`src/rtl/counter_mod_n_down.sv`:
```
// Loadable mod-N down-counter / interval timer with a one-cycle terminal-count
// pulse and one-shot or periodic reload.
//
// Ports:
//   clk        in  1  system clock, rising edge
//   rst        in  1  asynchronous reset, active-low
//   en         in  1  count enable
//   load       in  1  load i_val and start running (priority over en)
//   i_periodic in  1  1 = reload on terminal count, 0 = one-shot
//   i_val      in  W  start/reload value, clamped to N-1
//   o_cnt      out W  current count
//   o_tc       out 1  registered terminal-count pulse
//   o_busy     out 1  high while running
module counter_mod_n_down #(
    parameter int unsigned N = 8,
    parameter int unsigned W = (N > 1) ? $clog2(N) : 1
) (
    input  logic         clk,
    input  logic         rst,
    input  logic         en,
    input  logic         load,
    input  logic         i_periodic,
    input  logic [W-1:0] i_val,
    output logic [W-1:0] o_cnt,
    output logic         o_tc,
    output logic         o_busy
);

    typedef enum logic {
        IDLE = 1'b0,
        RUN  = 1'b1
    } state_t;

    localparam logic [W-1:0] MAXV = W'(N - 1);

    state_t       state_q, state_d;
    logic [W-1:0] cnt_q, cnt_d;
    logic [W-1:0] rld_q, rld_d;
    logic         tc_q, tc_d;
    logic [W-1:0] val_clamped;

    // Compare at 32 bits so the clamp still works when N is a power of two
    // and N itself does not fit in W bits.
    assign val_clamped = (32'(i_val) >= N) ? MAXV : i_val;

    always_ff @(posedge clk or negedge rst) begin
        if (!rst) begin
            state_q <= IDLE;
            cnt_q   <= '0;
            rld_q   <= MAXV;
            tc_q    <= 1'b0;
        end else begin
            state_q <= state_d;
            cnt_q   <= cnt_d;
            rld_q   <= rld_d;
            tc_q    <= tc_d;
        end
    end

    always_comb begin
        state_d = state_q;
        cnt_d   = cnt_q;
        rld_d   = rld_q;
        tc_d    = 1'b0;
        if (load) begin
            // Load wins over a coinciding terminal count: no pulse.
            rld_d   = val_clamped;
            cnt_d   = val_clamped;
            state_d = RUN;
        end else if (state_q == RUN && en) begin
            if (cnt_q != '0) begin
                cnt_d = cnt_q - W'(1);
            end else begin
                tc_d = 1'b1;
                if (i_periodic) begin
                    cnt_d = rld_q;
                end else begin
                    state_d = IDLE;
                end
            end
        end
    end

    assign o_cnt  = cnt_q;
    assign o_tc   = tc_q;
    assign o_busy = (state_q == RUN);

endmodule

```
`config.mk`:
```
export PLATFORM = asap7
export DESIGN_NAME = counter_mod_n_down
export DESIGN_NICKNAME = d
export VERILOG_FILES = /design/src/rtl/counter_mod_n_down.sv
export SDC_FILE = /design/constraint.sdc
export NUM_CORES = 1
export LEC_CHECK = 0
export BUFFER_PORTS_ARGS = -buffer_cell BUFx2_ASAP7_75t_R
export CELL_PAD_IN_SITES_DETAIL_PLACEMENT = 0
export CELL_PAD_IN_SITES_GLOBAL_PLACEMENT = 1
export CORE_AREA = 1 1 5.1 5.3
export CORNER = BC
export DETAILED_ROUTE_END_ITERATION = 8
export DIE_AREA = 0 0 6.1 6.3
export PLACE_DENSITY = 0.87
export SLEW_MARGIN = 0
export SYNTH_ARGS = -nofsm -noshare
export SYNTH_HDL_FRONTEND = slang
export SYNTH_SLANG_ARGS = --single-unit
```
`constraint.sdc`:
```
# times in ps, capacitances in fF
create_clock -name clk -period 220 [get_ports clk]
set_input_delay 22 -clock clk [delete_from_list [all_inputs] [get_ports clk]]
set_output_delay 22 -clock clk [all_outputs]
set_load 0.5 [all_outputs]
```
`asap7_excerpts/config.mk`:
```
# Excerpt of asap7/config.mk
# A value set with ?= is a default, which the design's own settings replace.
export DONT_USE_CELLS          = *x1p*_ASAP7* *xp*_ASAP7*
export DONT_USE_CELLS          += SDF* ICG*
export IO_PLACER_H             ?= M4
export IO_PLACER_V             ?= M5
export MIN_ROUTING_LAYER       ?= M2
export MIN_CLK_ROUTING_LAYER   ?= M4
export MAX_ROUTING_LAYER       ?= M7
```
`asap7_excerpts/tech.lef`:
```
# Excerpt of asap7/lef/asap7_tech_1x_201209.lef
LAYER M2
  TYPE ROUTING ;
  DIRECTION HORIZONTAL ;
  WIDTH 0.018 ;
  PITCH 0.045 0.036 ;
END M2
LAYER M3
  TYPE ROUTING ;
  DIRECTION VERTICAL ;
  PITCH 0.036 ;
  WIDTH 0.018 ;
END M3
LAYER M4
  TYPE ROUTING ;
  DIRECTION HORIZONTAL ;
  PITCH 0.048 ;
  WIDTH 0.024 ;
END M4
LAYER M5
  TYPE ROUTING ;
  DIRECTION VERTICAL ;
  PITCH 0.048 ;
  WIDTH 0.024 ;
END M5
LAYER M6
  TYPE ROUTING ;
  DIRECTION HORIZONTAL ;
  PITCH 0.064 ;
  WIDTH 0.032 ;
END M6
LAYER M7
  TYPE ROUTING ;
  DIRECTION VERTICAL ;
  PITCH 0.064 ;
  WIDTH 0.032 ;
  TYPE ROUTING ;
  DIRECTION VERTICAL ;
END M7
# Excerpt of asap7/lef/asap7sc7p5t_28_R_1x_220121a.lef
SITE asap7sc7p5t
  CLASS CORE ;
  SIZE 0.054 BY 0.270 ;
END asap7sc7p5t
```
`asap7_excerpts/setRC.tcl`:
```
# Excerpt of asap7/setRC.tcl
# kohm/um and fF/um, for estimates until the routed wires are extracted.
set_layer_rc -layer M2 -resistance 4.62311E-02 -capacitance 1.84542E-01
set_layer_rc -layer M3 -resistance 3.63251E-02 -capacitance 1.53955E-01
set_layer_rc -layer M4 -resistance 2.03083E-02 -capacitance 1.89434E-01
set_layer_rc -layer M5 -resistance 1.93005E-02 -capacitance 1.71593E-01
set_layer_rc -layer M6 -resistance 1.18619E-02 -capacitance 1.76146E-01
set_layer_rc -layer M7 -resistance 1.25311E-02 -capacitance 1.47030E-01
set_wire_rc -signal -resistance 3.23151E-02 -capacitance 1.73323E-01
set_wire_rc -clock -resistance 5.13971E-02 -capacitance 1.44549E-01
```
`asap7_excerpts/cells.lib`:
```
/* Parts of the Liberty data used for synthesis and timing (excerpt, values as in the source).
   Cells: for some kinds of gate, the type with the most instances after synthesis of the first run.
   Some cells of the worst setup path after synthesis of the first run are included. Delay tables
   are given for some arcs of that path, cut to the rows and columns near its slews and loads. Units
   and nominal conditions, the same in each file, are given once. Everything else is left out. */
/* asap7/lib/NLDM/asap7sc7p5t_AO_RVT_FF_nldm_211120.lib.gz */
library (asap7sc7p5t_AO_RVT_FF_nldm_211120) {
  delay_model : table_lookup;
  capacitive_load_unit (1,ff);
  leakage_power_unit : "1pW";
  time_unit : "1ps";
  voltage_unit : "1V";
  input_threshold_pct_fall : 50;
  input_threshold_pct_rise : 50;
  nom_temperature : 0;
  nom_voltage : 0.77;
  output_threshold_pct_fall : 50;
  output_threshold_pct_rise : 50;
  slew_lower_threshold_pct_fall : 10;
  slew_lower_threshold_pct_rise : 10;
  slew_upper_threshold_pct_fall : 90;
  slew_upper_threshold_pct_rise : 90;
  operating_conditions (PVT_0P77V_0C) {
    process : 1;
    temperature : 0;
    voltage : 0.77;
  }
  lu_table_template (delay_template_7x7_x1) {
    variable_1 : input_net_transition;
    variable_2 : total_output_net_capacitance;
  }
  cell (AOI211x1_ASAP7_75t_R) {
    area : 0.17496;
    leakage_power () {
      value : 49.4074;
    }
    pin (Y) {
      direction : output;
      function : "(!A1 * !B * !C) + (!A2 * !B * !C)";
      timing () {
        related_pin : "A2";
        timing_sense : negative_unate;
        timing_type : combinational;
        cell_rise (delay_template_7x7_x1) {
          index_1 ("5, 10, 20");
          index_2 ("2.88, 5.76");
          values ( \
            "17.7861, 28.6861", \
            "18.8018, 29.7402", \
            "20.5633, 31.5111" \
          );
        }
      }
    }
    pin (A1) {
      direction : input;
      capacitance : 0.91577;
    }
    pin (A2) {
      direction : input;
      capacitance : 0.997;
    }
    pin (B) {
      direction : input;
      capacitance : 0.975073;
    }
    pin (C) {
      direction : input;
      capacitance : 1.05968;
    }
  }
}
/* asap7/lib/NLDM/asap7sc7p5t_INVBUF_RVT_FF_nldm_220122.lib.gz */
library (asap7sc7p5t_INVBUF_RVT_FF_nldm_211120) {
  cell (INVx1_ASAP7_75t_R) {
    area : 0.04374;
    leakage_power () {
      value : 32.6162;
    }
    pin (Y) {
      direction : output;
      function : "!A";
    }
    pin (A) {
      direction : input;
      capacitance : 0.683716;
    }
  }
}
/* asap7/lib/NLDM/asap7sc7p5t_SIMPLE_RVT_FF_nldm_211120.lib.gz */
library (asap7sc7p5t_SIMPLE_RVT_FF_nldm_250407) {
  lu_table_template (delay_template_7x7) {
    variable_1 : input_net_transition;
    variable_2 : total_output_net_capacitance;
  }
  cell (AND2x4_ASAP7_75t_R) {
    area : 0.1458;
    pin (Y) {
      direction : output;
      function : "(A * B)";
      timing () {
        related_pin : "A";
        timing_sense : positive_unate;
        timing_type : combinational;
        cell_fall (delay_template_7x7) {
          index_1 ("10, 20, 40");
          index_2 ("2.88, 5.76");
          values ( \
            "15.9704, 18.202", \
            "19.2737, 21.5035", \
            "24.3851, 26.717" \
          );
        }
      }
    }
    pin (A) {
      direction : input;
      capacitance : 1.12829;
    }
    pin (B) {
      direction : input;
      capacitance : 1.0873;
    }
  }
  cell (AND5x1_ASAP7_75t_R) {
    area : 0.11664;
    pin (Y) {
      direction : output;
      function : "(A * B * C * D * E)";
      timing () {
        related_pin : "E";
        timing_sense : positive_unate;
        timing_type : combinational;
        cell_rise (delay_template_7x7) {
          index_1 ("10, 20, 40, 80");
          index_2 ("5.76, 11.52, 23.04");
          values ( \
            "43.8972, 59.8088, 90.289", \
            "44.9093, 60.8201, 91.3055", \
            "46.409, 62.3741, 92.8587", \
            "48.3382, 64.4848, 95.0437" \
          );
        }
      }
    }
    pin (A) {
      direction : input;
      capacitance : 0.565781;
    }
    pin (B) {
      direction : input;
      capacitance : 0.521039;
    }
    pin (C) {
      direction : input;
      capacitance : 0.519626;
    }
    pin (D) {
      direction : input;
      capacitance : 0.519304;
    }
    pin (E) {
      direction : input;
      capacitance : 0.560405;
    }
  }
  cell (NAND2x1_ASAP7_75t_R) {
    area : 0.08748;
    cell_leakage_power : 73.0228;
    leakage_power () {
      value : 73.0228;
    }
    pin (Y) {
      direction : output;
      function : "(!A) + (!B)";
    }
    pin (A) {
      direction : input;
      capacitance : 1.07898;
    }
    pin (B) {
      direction : input;
      capacitance : 1.08055;
    }
  }
  cell (OR3x2_ASAP7_75t_R) {
    area : 0.10206;
    pin (Y) {
      direction : output;
      function : "(A) + (B) + (C)";
      timing () {
        related_pin : "B";
        timing_sense : positive_unate;
        timing_type : combinational;
        cell_rise (delay_template_7x7) {
          index_1 ("10, 20");
          index_2 ("1.44, 2.88");
          values ( \
            "13.5939, 15.8277", \
            "16.2058, 18.453" \
          );
        }
      }
    }
    pin (A) {
      direction : input;
      capacitance : 0.654571;
    }
    pin (B) {
      direction : input;
      capacitance : 0.613134;
    }
    pin (C) {
      direction : input;
      capacitance : 0.643408;
    }
  }
}
/* asap7/lib/NLDM/asap7sc7p5t_SEQ_RVT_FF_nldm_220123.lib */
library (asap7sc7p5t_SEQ_RVT_FF_nldm_220123) {
  lu_table_template (delay_template_7x7) {
    variable_1 : input_net_transition;
    variable_2 : total_output_net_capacitance;
  }
  cell (DFFASRHQNx1_ASAP7_75t_R) {
    area : 0.37908;
    leakage_power () {
      value : 190.671;
    }
    pin (QN) {
      direction : output;
      function : "IQN";
      timing () {
        related_pin : "CLK";
        timing_sense : non_unate;
        timing_type : rising_edge;
        cell_fall (delay_template_7x7) {
          index_1 ("5, 10, 20");
          index_2 ("2.88, 5.76");
          values ( \
            "46.7566, 56.3899", \
            "48.2945, 57.9249", \
            "51.0991, 60.73" \
          );
        }
      }
    }
    pin (CLK) {
      direction : input;
      capacitance : 0.503152;
    }
    pin (D) {
      direction : input;
      capacitance : 0.623429;
    }
    pin (RESETN) {
      direction : input;
      capacitance : 0.802909;
    }
    pin (SETN) {
      direction : input;
      capacitance : 1.16446;
    }
    ff (IQN,IQNN) {
      clear : "!SETN";
      clocked_on : "CLK";
      next_state : "!D";
      preset : "!RESETN";
    }
  }
}
```
# [Word-level counts from Yosys, hierarchy flattened]
# Index checks and enable logic that the tools add are counted.
[totals] elab_cells=24 register_bits=8 inputBits=8 output_inout_bits=5
[op_classes] n_addsub=1 mux=11 n_reduce_logical=6 eq_ne=2
[ops] cell="$mux 3" n=4
[ops] cell="$mux 1" n=7
[ops] cell="$reduce_bool 3->1" n=2
[ops] cell="$ne 2x2->1 const B" n=2
[ops] cell="$reduce_and 3->1" n=1
[ops] cell="$sub 3x1->3 const B" n=1
[ops] cell="$reduce_and 2->1" n=1
[ops] cell="$reduce_bool 2->1" n=1
[ops] cell="$logic_and 1x1->1" n=1

# [Depth between registers and ports, before layout]
# Gate-level depths: netlist of the first run.
[logic_depth] ltp_word=4 ltp_mapped=4 mapped_depth_nobuf=4

# [Worst setup path after synthesis of the first run]
# Ideal clock, no wire load.
[synth_timing] path_type="flip-flop to flip-flop" startpoint="register cnt_q[1], in the netlist o_cnt[1]" endpoint="register cnt_q[2], in the netlist o_cnt[2]" stages_incl_launch_ff=5 setup_time_ps=14.5 slack_ps=62.3 t_required_ps=205.5 arrival_ps=143.2 n_path_buf=0 period_less_slack_ps=157.7 path_cell_list="DFFASRHQNx1 -> AND2x4 -> AOI211x1 -> AND5x1 -> OR3x2"
[synth_via] elab_chain_cells=4 word_cells_on_any_way=7 classes_between="add/sub (1); mux (3); reduce/logical (3)"
[synth_lines] element="from (decl)" line_no="37" rtl="logic [W-1:0] cnt_q, cnt_d;"
[synth_lines] element="from (signal assigned)" line_no="54" rtl="cnt_q <= cnt_d;"
[synth_lines] element="$sub 3x1->3 or $reduce_bool 3->1 (tied branches)" line_no="72, 71"
[synth_lines] element="$mux 3" line_no="71" rtl="if (cnt_q != '0) begin"
[synth_lines] element="$mux 3" line_no="70" rtl="end else if (state_q == RUN && en) begin"
[synth_lines] element="$mux 3" line_no="65" rtl="if (load) begin"
# Several ways; a longest one is shown, not always the timed one. The select of a mux whose other input is x is not followed.
# A chain may end at the register's enable or synchronous reset.

# [Worst setup path in the final report of the first run]
[layout_timing] startpoint="register cnt_q[1], in the netlist o_cnt[1]" endpoint="register cnt_q[1], in the netlist o_cnt[1]"
# Same word-level chain as after synthesis.

# [Use of the excerpt's cells after synthesis of the first run]
[synth_cells_by_type] cell="INVx1" n=11 area_um2=0.481
[synth_cells_by_type] cell="DFFASRHQNx1" n=8 area_um2=3.033
[synth_cells_by_type] cell="NAND2x1" n=3 area_um2=0.262
[synth_cells_by_type] cell="AOI211x1" n=2 area_um2=0.350
[synth_cells_by_type] cell="AND5x1" n=2 area_um2=0.233
[synth_cells_by_type] cell="AND2x4" n=1 area_um2=0.146
[synth_cells_by_type] cell="OR3x2" n=1 area_um2=0.102
[synth_cells_by_type] cell="types not in the excerpt (12)" n=16 area_um2=1.575
[synth_cells_by_type] cell="total" n=44 area_um2=6.182

# [Worst setup path after synthesis of the first run, arc by arc]
# Ideal clock, no wire load.
[synth_path_start] path_type="flip-flop to flip-flop" launch_clock_arrival_ps=0.0
[synth_arcs] cell="DFFASRHQNx1" arc="CLK->QN" edges="rise->fall" input_transition_ps=0.0 load_fF=5.62 arc_delay_ps=54.4
[synth_arcs] cell="AND2x4" arc="A->Y" edges="fall->fall" input_transition_ps=39.8 load_fF=2.16 arc_delay_ps=23.7
[synth_arcs] cell="AOI211x1" arc="A2->Y" edges="fall->rise" input_transition_ps=7.4 load_fF=3.37 arc_delay_ps=20.1
[synth_arcs] cell="AND5x1" arc="E->Y" edges="rise->rise" input_transition_ps=38.5 load_fF=0.60 arc_delay_ps=32.0
[synth_arcs] cell="OR3x2" arc="B->Y" edges="rise->rise" input_transition_ps=12.3 load_fF=0.62 arc_delay_ps=12.9
[synth_path_end] arrival_ps=143.2 t_required_ps=205.5 slack_ps=62.3

==> results of run 1 <==
[synthesized netlist by cell type]
| cell | count | share of area, % |
|---|---|---|
| AO221x1 | 1 | 2.4 |
| NAND2x1 | 3 | 4.2 |
| AND5x1 | 2 | 3.8 |
| TIEHIx1 | 1 | 0.71 |
| AND4x2 | 2 | 3.8 |
| AOI211x1 | 2 | 5.7 |
| NOR2x1 | 2 | 2.8 |
| OR2x2 | 1 | 1.4 |
| BUFx2 | 1 | 1.2 |
| OAI21x1 | 1 | 1.9 |
| AO21x1 | 2 | 2.8 |
| OR3x2 | 1 | 1.7 |
| OA21x2 | 1 | 1.7 |
| AND2x4 | 1 | 2.4 |
| AND2x2 | 2 | 2.8 |
| AND3x1 | 1 | 1.4 |
| AO221x2 | 1 | 2.6 |
| DFFASRHQNx1 | 8 | 49 |
| INVx1 | 11 | 7.8 |
[registers in the layout, indices dropped and copies added, names as in the netlist]
| name | cells |
|---|---|
| o_busy | 1 |
| rld_q | 3 |
| o_cnt | 3 |
| o_tc | 1 |
[layout make-up]
class / count / area, µm² / area share [%]
clock buffer: 3 / 0.219 / 2.59
inverter: 11 / 0.481 / 5.69
multi-input combinational: 23 / 2.55 / 30.2
sequential: 8 / 3.03 / 35.9
tap: 30 / 0.875 / 10.3
tie: 8 / 0.350 / 4.14
timing repair buffer: 13 / 0.948 / 11.2
[worst max-delay path, stage by stage (launching register included)]
cell and delay [ps]:
DFFASRHQNx1 59, AND2x4 25, AOI211x1 22, AND4x2 30, AO221x1 15
[power by group]
part / internal (mW) / switching, mW
sequential: 0.0491 / 0.00629
combinational: 0.0154 / 0.0134
clock: 0.0183 / 0.0193
[metrics by stage]
stage          utilization [%]  power (mW)
6_report                  51.6       0.122
3_3_place_gp              49.8      0.0845
4_1_cts                   51.6       0.121
2_1_floorplan                -      0.0754
5_1_grt                   51.6       0.125
3_5_place_dp              49.8      0.0847
[logic make-up (layout without fill, tap and decap cells)]
family	count (synthesis)	in the layout	share of synthesized area, %
AND/OR/NAND/NOR	15	15	24.3
buffers and inverters	12	27	8.96
AO/OA/AOI/OAI	8	8	17.0
flip-flops	8	8	49.1
other	1	8	0.708
[worst max path at each step]
stage                           end  slack [ps]  depth (start not counted)
2_1_floorplan  o_cnt[2]$_DFFE_PN0P_          62                          4
4_1_cts        o_cnt[1]$_DFFE_PN0P_          55                          4
6_report       o_cnt[1]$_DFFE_PN0P_          55                          4
3_5_place_dp   o_cnt[2]$_DFFE_PN0P_          57                          4
3_3_place_gp   o_cnt[2]$_DFFE_PN0P_          59                          4
5_1_grt        o_cnt[1]$_DFFE_PN0P_          50                          4
[layer usage]
layer  routed length (µm)  up-vias  GRT usage, %
M7                      0        -             0
M6                      0        0             0
M5                      6        2          2.72
M4                     11       10          2.29
M3                     49       29          6.67
M2                     41      243          8.02
M1                      -      181             -
==> impl_metrics.ini, run 1 <==
[hold_path]
hp-class = input pin to async pin

[grt]
grt_max_degree = 10
via_count_of_the_first_global_routing_pass = 480
grtUsageTotal_pct = 3.94
grt_first_pass_wirelength_um = 182
sum_of_overflow_across_all_layers_after_global_routing = 0

[power]
p_leak_nw = 3.66
vdd_drop_max_mv = 2.37
p_per_area_mw_per_mm2 = 14400

[floorplanning]
floorplan.core_area_um2 = 16.4
io_pins = 13
fp.dieArea_um2 = 38.4
chipWidth_um = 6.10
initial_utilization_pct = 37.7
die_h_um = 6.30
rows = 15

[cells_and_area]
filler_cell_count = 93
mostFrequentLayoutCell = BUFx2
final_layout_size_suffix_gt1_share_pct = 37.9
syn2layout_area_growth_pct = 36.8
layout_common_cells = 16 x BUFx2, 11 x INVx1, 8 x DFFASRHQNx1, 8 x TIEHIx1, 3 x NAND2x1
antenna_cells = 0
final_cell_area_um2 = 8.46
stdcell_count = 96
design.final.nets = 76

[timing]
report.final.slew_viol_count = 0
finalSetupTns_ps = 0
rsz0062_at_grt = no
setup_viol_count_final = 0
max_freq_ghz = 6.06
worst_pin_slew_ps = 47.4
fin_hold_ws_ps = 2.36
worst_slew_margin_rel_pct = 85.2
post-route-period-util_pct = 75.0
finClkSkew_ps = 1.29
timing.final.hold_violations = 0
finalWorstPathRequiredPeriod_ps = 165
worst_slack_ps = 55.1

[logic_synthesis]
synthesis.area_um2 = 6.18
synth.yosys.warnings = 1
syn-mean-instance-area_um2 = 0.141
synth-seq-area-share_pct = 49.1
synth-seq-cells = 8
syn_inst_count = 44
netlist-cell-type-count = 19

[route]
post-route-drc-count = 0
routed_wire_length_per_instance_um = 1.14
drt.antenna.violating_nets = 0
drt-initial-drc-count = 10
dr_total_vias = 465
postRouteWirelength_um = 109
dr.pass1.iters = 2
viasPerCell = 4.84

[clock_tree]
cts_post_setup_buffers_inserted = 0
max-clock-path-buffers = 2
clock_tree_from_tritoncts = built
clock_sinks = 8
clock_tree.root_cell = BUFx2
numCtsBuffers = 3
worst_skew_pair.late_latency_ps = 28
cts_resized = 0
maximum_level_of_the_cts_h_tree = 1
worst_setup_hold_path_clk_slew_ps = 12
cts_hold_buf = 1

[run]
max-cap-violations = 0

[placed_design]
routabilityCongestion = 0.472
place_worst_setup_slack_ps = 56.8
detailedPlacementHpwl_um = 82.4
io_buffers = 12
placed_instance_count = 92
placed_area_um2 = 8.16

[worst_setup_path]
worstSetupEndpointType = flop
data_arrival_critical_path_ps = 181
r2r_end = o_cnt[1]$_DFFE_PN0P_
timing.rr.start = o_cnt[1]$_DFFE_PN0P_
worst-path-max-fanout = 7
worst_r2r_path_depth = 4
startpoint_type = flop
critPathLaunch = o_cnt[1]$_DFFE_PN0P_
r2r_slack_ps = 55
setup_cp_type = flop to flop
crit_required_ps = 236

[outcome]
outcome = finished, final reports clean
No activity file was read; power rests on OpenSTA's default activity.
==> run 2, diff against run 1 <==
--- a/config.mk
+++ b/config.mk
@@ -5,14 +5,14 @@
 export SDC_FILE = /design/constraint.sdc
 export NUM_CORES = 1
 export LEC_CHECK = 0
+export ABC_AREA = 1
 export BUFFER_PORTS_ARGS = -buffer_cell BUFx2_ASAP7_75t_R
 export CELL_PAD_IN_SITES_DETAIL_PLACEMENT = 0
 export CELL_PAD_IN_SITES_GLOBAL_PLACEMENT = 1
-export CORE_AREA = 1 1 5.1 5.3
+export CORE_UTILIZATION = 40
 export CORNER = BC
 export DETAILED_ROUTE_END_ITERATION = 8
-export DIE_AREA = 0 0 6.1 6.3
-export PLACE_DENSITY = 0.87
+export PLACE_DENSITY = 0.88
 export SLEW_MARGIN = 0
 export SYNTH_ARGS = -nofsm -noshare
 export SYNTH_HDL_FRONTEND = slang
==> constraint.sdc (replaced) <==
# times in ps, capacitances in fF
create_clock -name clk -period 160 [get_ports clk]
set_input_delay 16 -clock clk [delete_from_list [all_inputs] [get_ports clk]]
set_output_delay 16 -clock clk [all_outputs]
set_load 0.5 [all_outputs]
==> run 2 against run 1 <==
Fmax up 15%. Clock power up 32%. Non-clock buffer count up 4. Combinational power rose to 4.1 times the previous value. Clock-buffer cell count unchanged. First-iteration DRC count down 80%. Largest cell class is now multi-input combinational cells. Largest power group is now combinational logic.
==> impl_metrics.ini, run 2 <==
[outcome]
outcome = finished, final reports clean

[worst_setup_path]
critical_path.top_delay_family = flip-flops
worst_r2r_path_depth = 5
worst-path-max-fanout = 5
r2r_slack_ps = 17
startpoint_type = flop
path_cells = INVx3, NOR3x1, OAI21x1, NAND2x1, NAND2x1
timing.rr.start = o_cnt[2]$_DFFE_PN0P_
worstSetupEndpointType = flop
crit_buf_inv = 1
timing.critical_path.slowest_cell_delay_ps = 58
crit_required_ps = 174
critical_path.slowest_cell = DFFASRHQNx1
data_arrival_critical_path_ps = 157
r2r_end = o_cnt[0]$_DFFE_PN0P_
critical-path-top-cell-by-count = NAND2x1
setup_cp_type = flop to flop

[floorplanning]
chipWidth_um = 6.44
io_pins = 13
rows = 16
initial_utilization_pct = 41.7
floorplan.core_area_um2 = 18.9
die_h_um = 6.44
fp.dieArea_um2 = 41.5

[logic_synthesis]
area_share_of_xor_xnor_cells_in_the_synthesized_design_pct = 0
netlist.area_leader.share_pct = 38.4
synth_simple_gate_area_share_pct = 33.3
synth_top_cells_by_area = DFFASRHQNx1 38%, OAI21x1 12%, NAND2x1 11%
main_combinational_cell_family_by_area_after_synthesis = simple AND/OR/NAND/NOR gates
synthArstFlopShare_pct = 100
netlist-cell-type-count = 16
yosys.area_share.adder_pct = 0
synth-compound-area-share_pct = 16.3
syn-mean-instance-area_um2 = 0.136
synthesis.area_um2 = 7.89
netlist.top_cell.by_area = DFFASRHQNx1
yosys.cell_count.top_type = NAND2x1
synth-seq-cells = 8
yosys_most_used_dff = DFFASRHQNx1
synthTopCellsByCount = 10 x NAND2x1, 8 x DFFASRHQNx1, 8 x INVx1, 8 x OAI21x1, 5 x NAND3x1
syn_inst_count = 58
synth-seq-area-share_pct = 38.4
synth.yosys.warnings = 1

[hold_path]
whs_endpoint = rld_q[2]$_DFFE_PN1P_
hp-class = input pin to flop
holdCritStartpoint = i_val[2]
worstHoldPathCells = 3

[route]
routed_wire_length_per_instance_um = 1.14
post-route-drc-count = 0
drt-initial-drc-count = 2
postRouteWirelength_um = 131
dr_total_vias = 559
dr.pass1.iters = 2
viasPerCell = 4.86
drt.antenna.violating_nets = 0

[grt]
grt_max_degree = 11
grt_first_pass_wirelength_um = 225
grtUsageTotal_pct = 4.43
sum_of_overflow_across_all_layers_after_global_routing = 0
via_count_of_the_first_global_routing_pass = 526

[clock_tree]
maximum_level_of_the_cts_h_tree = 1
clock_tree.root_cell = BUFx2
clock_tree_from_tritoncts = built
cts_resized = 0
worst_setup_hold_path_clk_slew_ps = 11
worst_skew_pair.late_latency_ps = 27
numCtsBuffers = 3
max-clock-path-buffers = 2
clock_sinks = 8

[timing]
finalWorstPathRequiredPeriod_ps = 143
post-route-period-util_pct = 89.3
worst_slew_margin_rel_pct = 85.4
max_freq_ghz = 7.00
worst_pin_slew_ps = 46.6
worst_slack_ps = 17.1
report.final.slew_viol_count = 0
rsz0062_at_grt = no
setup_viol_count_final = 0
timing.final.hold_violations = 0
finClkSkew_ps = 1.13
finalSetupTns_ps = 0

[placed_design]
place_worst_setup_slack_ps = 19.7
detailedPlacementHpwl_um = 108
io_buffers = 12
routabilityCongestion = 0.476

[power]
p_per_area_mw_per_mm2 = 25100
p_leak_nw = 4.77
vdd_drop_max_mv = 4.83

[cells_and_area]
syn2layout_area_growth_pct = 30.9
design.final.nets = 93
filler_cell_count = 107
antenna_cells = 0
final_layout_size_suffix_gt1_share_pct = 33.7
mostFrequentLayoutCell = BUFx2
layout_common_cells = 18 x BUFx2, 10 x NAND2x1

[run]
max-cap-violations = 0
-- run 2: cell count changes after synthesis, sizes merged, moves of 3 or more --
cell	change
OAI21	+7
NAND3	+5
NAND2	+8
AOI21	+3
-- run 2: cell type report --
cell class	instances	area (µm²)	share of cell area [%]
inverters	12	0.612	5.93
well taps	32	0.933	9.04
flip-flops and latches	8	3.03	29.4
tie cells	8	0.350	3.39
clock buffers	3	0.219	2.12
multi-input cells	35	3.91	37.9
repair buffers	17	1.27	12.3
-- run 2: kinds of logic (layout without fill, tap and decap cells) --
| kind of cell | Yosys count | after routing |
|---|---|---|
| compound gates | 11 | 11 |
| flops | 8 | 8 |
| buf+inv | 14 | 32 |
| simple gates | 24 | 24 |
| other cells | 1 | 8 |
-- run 2: how the worst max path moves through the flow --
stage | from | to | slack (ps) | cells after the start
floorplan | o_cnt[1]$_DFFE_PN0P_ | o_cnt[0]$_DFFE_PN0P_ | 20 | 5
global placement | o_cnt[2]$_DFFE_PN0P_ | o_cnt[1]$_DFFE_PN0P_ | 21 | 5
detailed placement | o_cnt[2]$_DFFE_PN0P_ | o_cnt[0]$_DFFE_PN0P_ | 20 | 5
CTS | o_cnt[2]$_DFFE_PN0P_ | o_cnt[0]$_DFFE_PN0P_ | 17 | 5
global route | o_cnt[2]$_DFFE_PN0P_ | o_cnt[1]$_DFFE_PN0P_ | 13 | 5
finish | o_cnt[2]$_DFFE_PN0P_ | o_cnt[0]$_DFFE_PN0P_ | 17 | 5
-- run 2: metal layers --
| layer | global-route usage, % | wire (µm) | vias to the layer above |
|---|---|---|---|
| M3 | 8.27 | 63 | 31 |
| M7 | 0 | 0 | - |
| M2 | 8.61 | 47 | 294 |
| M6 | 0 | 0 | 0 |
| M5 | 3.52 | 10 | 0 |
| M1 | - | - | 221 |
| M4 | 1.62 | 10 | 13 |
-- run 2: report_power, final --
| part | switching, mW | leakage (nW) | internal [mW] |
|---|---|---|---|
| Sequential | 0.0143 | 0.918 | 0.0769 |
| Combinational | 0.0705 | 3.72 | 0.0478 |
| Clock | 0.0244 | 0.130 | 0.0251 |
| Total | 0.109 | 4.77 | 0.150 |
-- run 2: per-stage QoR --
| stage | hold WS (ps) | util [%] | power [mW] | cells | area [µm²] |
|---|---|---|---|---|---|
| 2_1_floorplan | -9.79 | - | 0.186 | 65 | 8.19 |
| 3_3_place_gp | 21.1 | 52.3 | 0.210 | 109 | 9.89 |
| 3_5_place_dp | 21.0 | 52.3 | 0.210 | 109 | 9.89 |
| 4_1_cts | 5.30 | 54.6 | 0.262 | 115 | 10.3 |
| 5_1_grt | 5.12 | 54.6 | 0.271 | 115 | 10.3 |
| 6_report | 5.60 | 54.6 | 0.259 | 115 | 10.3 |
-- run 2: what timing repair did --
action,in CTS,in global routing
hold buffers,3,0
setup buffers,0,0
hold endpoints to repair,8,0
-- run 2: worst reg2reg max path: stages (launching register included) --
cell         delay (ps)
DFFASRHQNx1          58
INVx3                19
NOR3x1               15
OAI21x1              17
NAND2x1              11
NAND2x1               9
==> run 3, diff against run 2 <==
--- a/config.mk
+++ b/config.mk
@@ -13,6 +13,7 @@
 export CORNER = BC
 export DETAILED_ROUTE_END_ITERATION = 8
 export PLACE_DENSITY = 0.88
+export REMOVE_ABC_BUFFERS = 1
 export SLEW_MARGIN = 0
 export SYNTH_ARGS = -nofsm -noshare
 export SYNTH_HDL_FRONTEND = slang
==> run 3 against run 2 <==
Combinational power about the same. Hold slack lost 0.98 ps. Register-to-register slack is essentially flat. Clock skew increased by 0.57 ps. Critical path depth unchanged. Final cell count unchanged. Utilization stayed put. Sequential cell count unchanged. Non-clock buffer count unchanged. Via count decreased by 6.4%. Die area stayed put. Highest routed layer unchanged.
==> impl_metrics.ini, run 3 (synthesis results as in run 2) <==
[outcome]
outcome = finished, final reports clean

[route]
post-route-drc-count = 0
routed_wire_length_per_instance_um = 1.12
viasPerCell = 4.55
dr.pass1.iters = 3
drt-initial-drc-count = 18
postRouteWirelength_um = 129
drt.antenna.violating_nets = 0
dr_total_vias = 523

[cells_and_area]
final_layout_size_suffix_gt1_share_pct = 33.7
mostFrequentLayoutCell = BUFx2
design.final.nets = 93
stdcell_count = 115
filler_cell_count = 124
antenna_cells = 0
syn2layout_area_growth_pct = 30.9
final_cell_area_um2 = 10.3
layout_common_cells = 18 x BUFx2, 10 x NAND2x1

[power]
p_per_area_mw_per_mm2 = 25200
portion_of_total_power_attributed_to_the_clock_network_pct = 19.5
p_int_uw = 150
netSwitchingPower_uw = 111
p_leak_nw = 4.77
total_power_uw = 260
vdd_drop_max_mv = 6.05
p_seq_share_pct = 35.1
power.combinational.fraction_pct = 45.4
power_switching_share_pct = 42.5

[clock_tree]
numCtsBuffers = 3
maximum_level_of_the_cts_h_tree = 1
worst_skew_pair.late_latency_ps = 28
clock_tree.root_cell = BUFx2
max-clock-path-buffers = 2
cts_post_setup_buffers_inserted = 0
clock_tree_from_tritoncts = built
cts_resized = 0
worst_setup_hold_path_clk_slew_ps = 12
clock_sinks = 8

[hold_path]
whs_endpoint = rld_q[0]$_DFFE_PN1P_
holdCritStartpoint = i_val[0]
worstHoldPathCells = 3
hp-class = input pin to flop

[grt]
grtUsageTotal_pct = 4.61
grt_first_pass_wirelength_um = 235
grt_max_degree = 11
via_count_of_the_first_global_routing_pass = 576
sum_of_overflow_across_all_layers_after_global_routing = 0

[timing]
rsz0062_at_grt = no
max_freq_ghz = 6.94
finClkSkew_ps = 1.70
post-route-period-util_pct = 90.0
setup_viol_count_final = 0
worst_pin_slew_ps = 47.1
worst_slew_margin_rel_pct = 85.3
finalWorstPathRequiredPeriod_ps = 144
report.final.slew_viol_count = 0
finalSetupTns_ps = 0
timing.final.hold_violations = 0

[worst_setup_path]
crit_required_ps = 173
setup_cp_type = flop to flop
r2r_end = o_cnt[0]$_DFFE_PN0P_
worst-path-max-fanout = 5
r2r_slack_ps = 16
timing.rr.start = o_cnt[2]$_DFFE_PN0P_
worstSetupEndpointType = flop
worst_r2r_path_depth = 5
startpoint_type = flop
data_arrival_critical_path_ps = 157

[floorplanning]
chipWidth_um = 6.44
rows = 16
io_pins = 13
floorplan.core_area_um2 = 18.9
die_h_um = 6.44
fp.dieArea_um2 = 41.5
initial_utilization_pct = 41.7

[placed_design]
io_buffers = 12
routabilityCongestion = 0.472
detailedPlacementHpwl_um = 107
placed_instance_count = 109
placed_area_um2 = 9.89

[run]
max-cap-violations = 0
-- run 3: cell counts in the layout (fill, tap and decap cells not counted) --
No cell type changed its count.
-- run 3: metrics by stage --
stage,setup WS (ps),hold slack (ps),utilization (%)
global placement,22.1,21.1,52.3
CTS,16.4,4.50,54.6
floorplan,19.8,-9.79,-
detailed placement,19.5,21.2,52.3
global route,11.9,4.72,54.6
finish,16.0,4.63,54.6
-- run 3: final cells by class --
type,count,area (µm²),share of cell area [%]
multi-input cells,35,3.91,37.9
flip-flops and latches,8,3.03,29.4
repair buffers,17,1.27,12.3
well taps,32,0.933,9.04
inverters,12,0.612,5.93
tie cells,8,0.350,3.39
clock buffers,3,0.219,2.12
-- run 3: repair_timing --
action / CTS / global route
endpoints found under the setup margin: 0 / 0
endpoints found under the hold margin: 8 / 0
hold buffers: 3 / 0
-- run 3: how the worst max path moves through the flow --
stage / from / endpoint / slack, ps / cells after the start
floorplan: o_cnt[1]$_DFFE_PN0P_ / o_cnt[0]$_DFFE_PN0P_ / 20 / 5
global placement: o_cnt[2]$_DFFE_PN0P_ / o_cnt[0]$_DFFE_PN0P_ / 22 / 5
detailed placement: o_cnt[2]$_DFFE_PN0P_ / o_cnt[0]$_DFFE_PN0P_ / 20 / 5
CTS: o_cnt[2]$_DFFE_PN0P_ / o_cnt[0]$_DFFE_PN0P_ / 16 / 5
global route: o_cnt[2]$_DFFE_PN0P_ / o_cnt[0]$_DFFE_PN0P_ / 12 / 5
finish: o_cnt[2]$_DFFE_PN0P_ / o_cnt[0]$_DFFE_PN0P_ / 16 / 5
-- run 3: power groups by stage --
| stage | clock network (mW) | registers [mW] | logic (mW) |
|---|---|---|---|
| 6_report | 0.0508 | 0.0913 | 0.118 |
| 5_1_grt | 0.0531 | 0.0923 | 0.126 |
| 4_1_cts | 0.0509 | 0.0916 | 0.120 |
| 3_5_place_dp | 0 | 0.0928 | 0.118 |
| 3_3_place_gp | 0 | 0.0921 | 0.117 |
| 2_1_floorplan | 0 | 0.0973 | 0.0791 |
-- run 3: worst max-delay path, cell delays in order (launching register included) --
cell and delay (ps):
DFFASRHQNx1 59, INVx3 19, NOR3x1 15, OAI21x1 17
NAND2x1 10, NAND2x1 8
-- run 3: layer usage --
metal | global-route usage, % | wire length (µm) | vias up
M2 | 10.6 | 51 | 276
M4 | 2.42 | 11 | 7
M7 | 0 | 0 | -
M5 | 2.48 | 6 | 0
M3 | 7.50 | 59 | 19
M1 | - | - | 221
M6 | 0 | 0 | 0
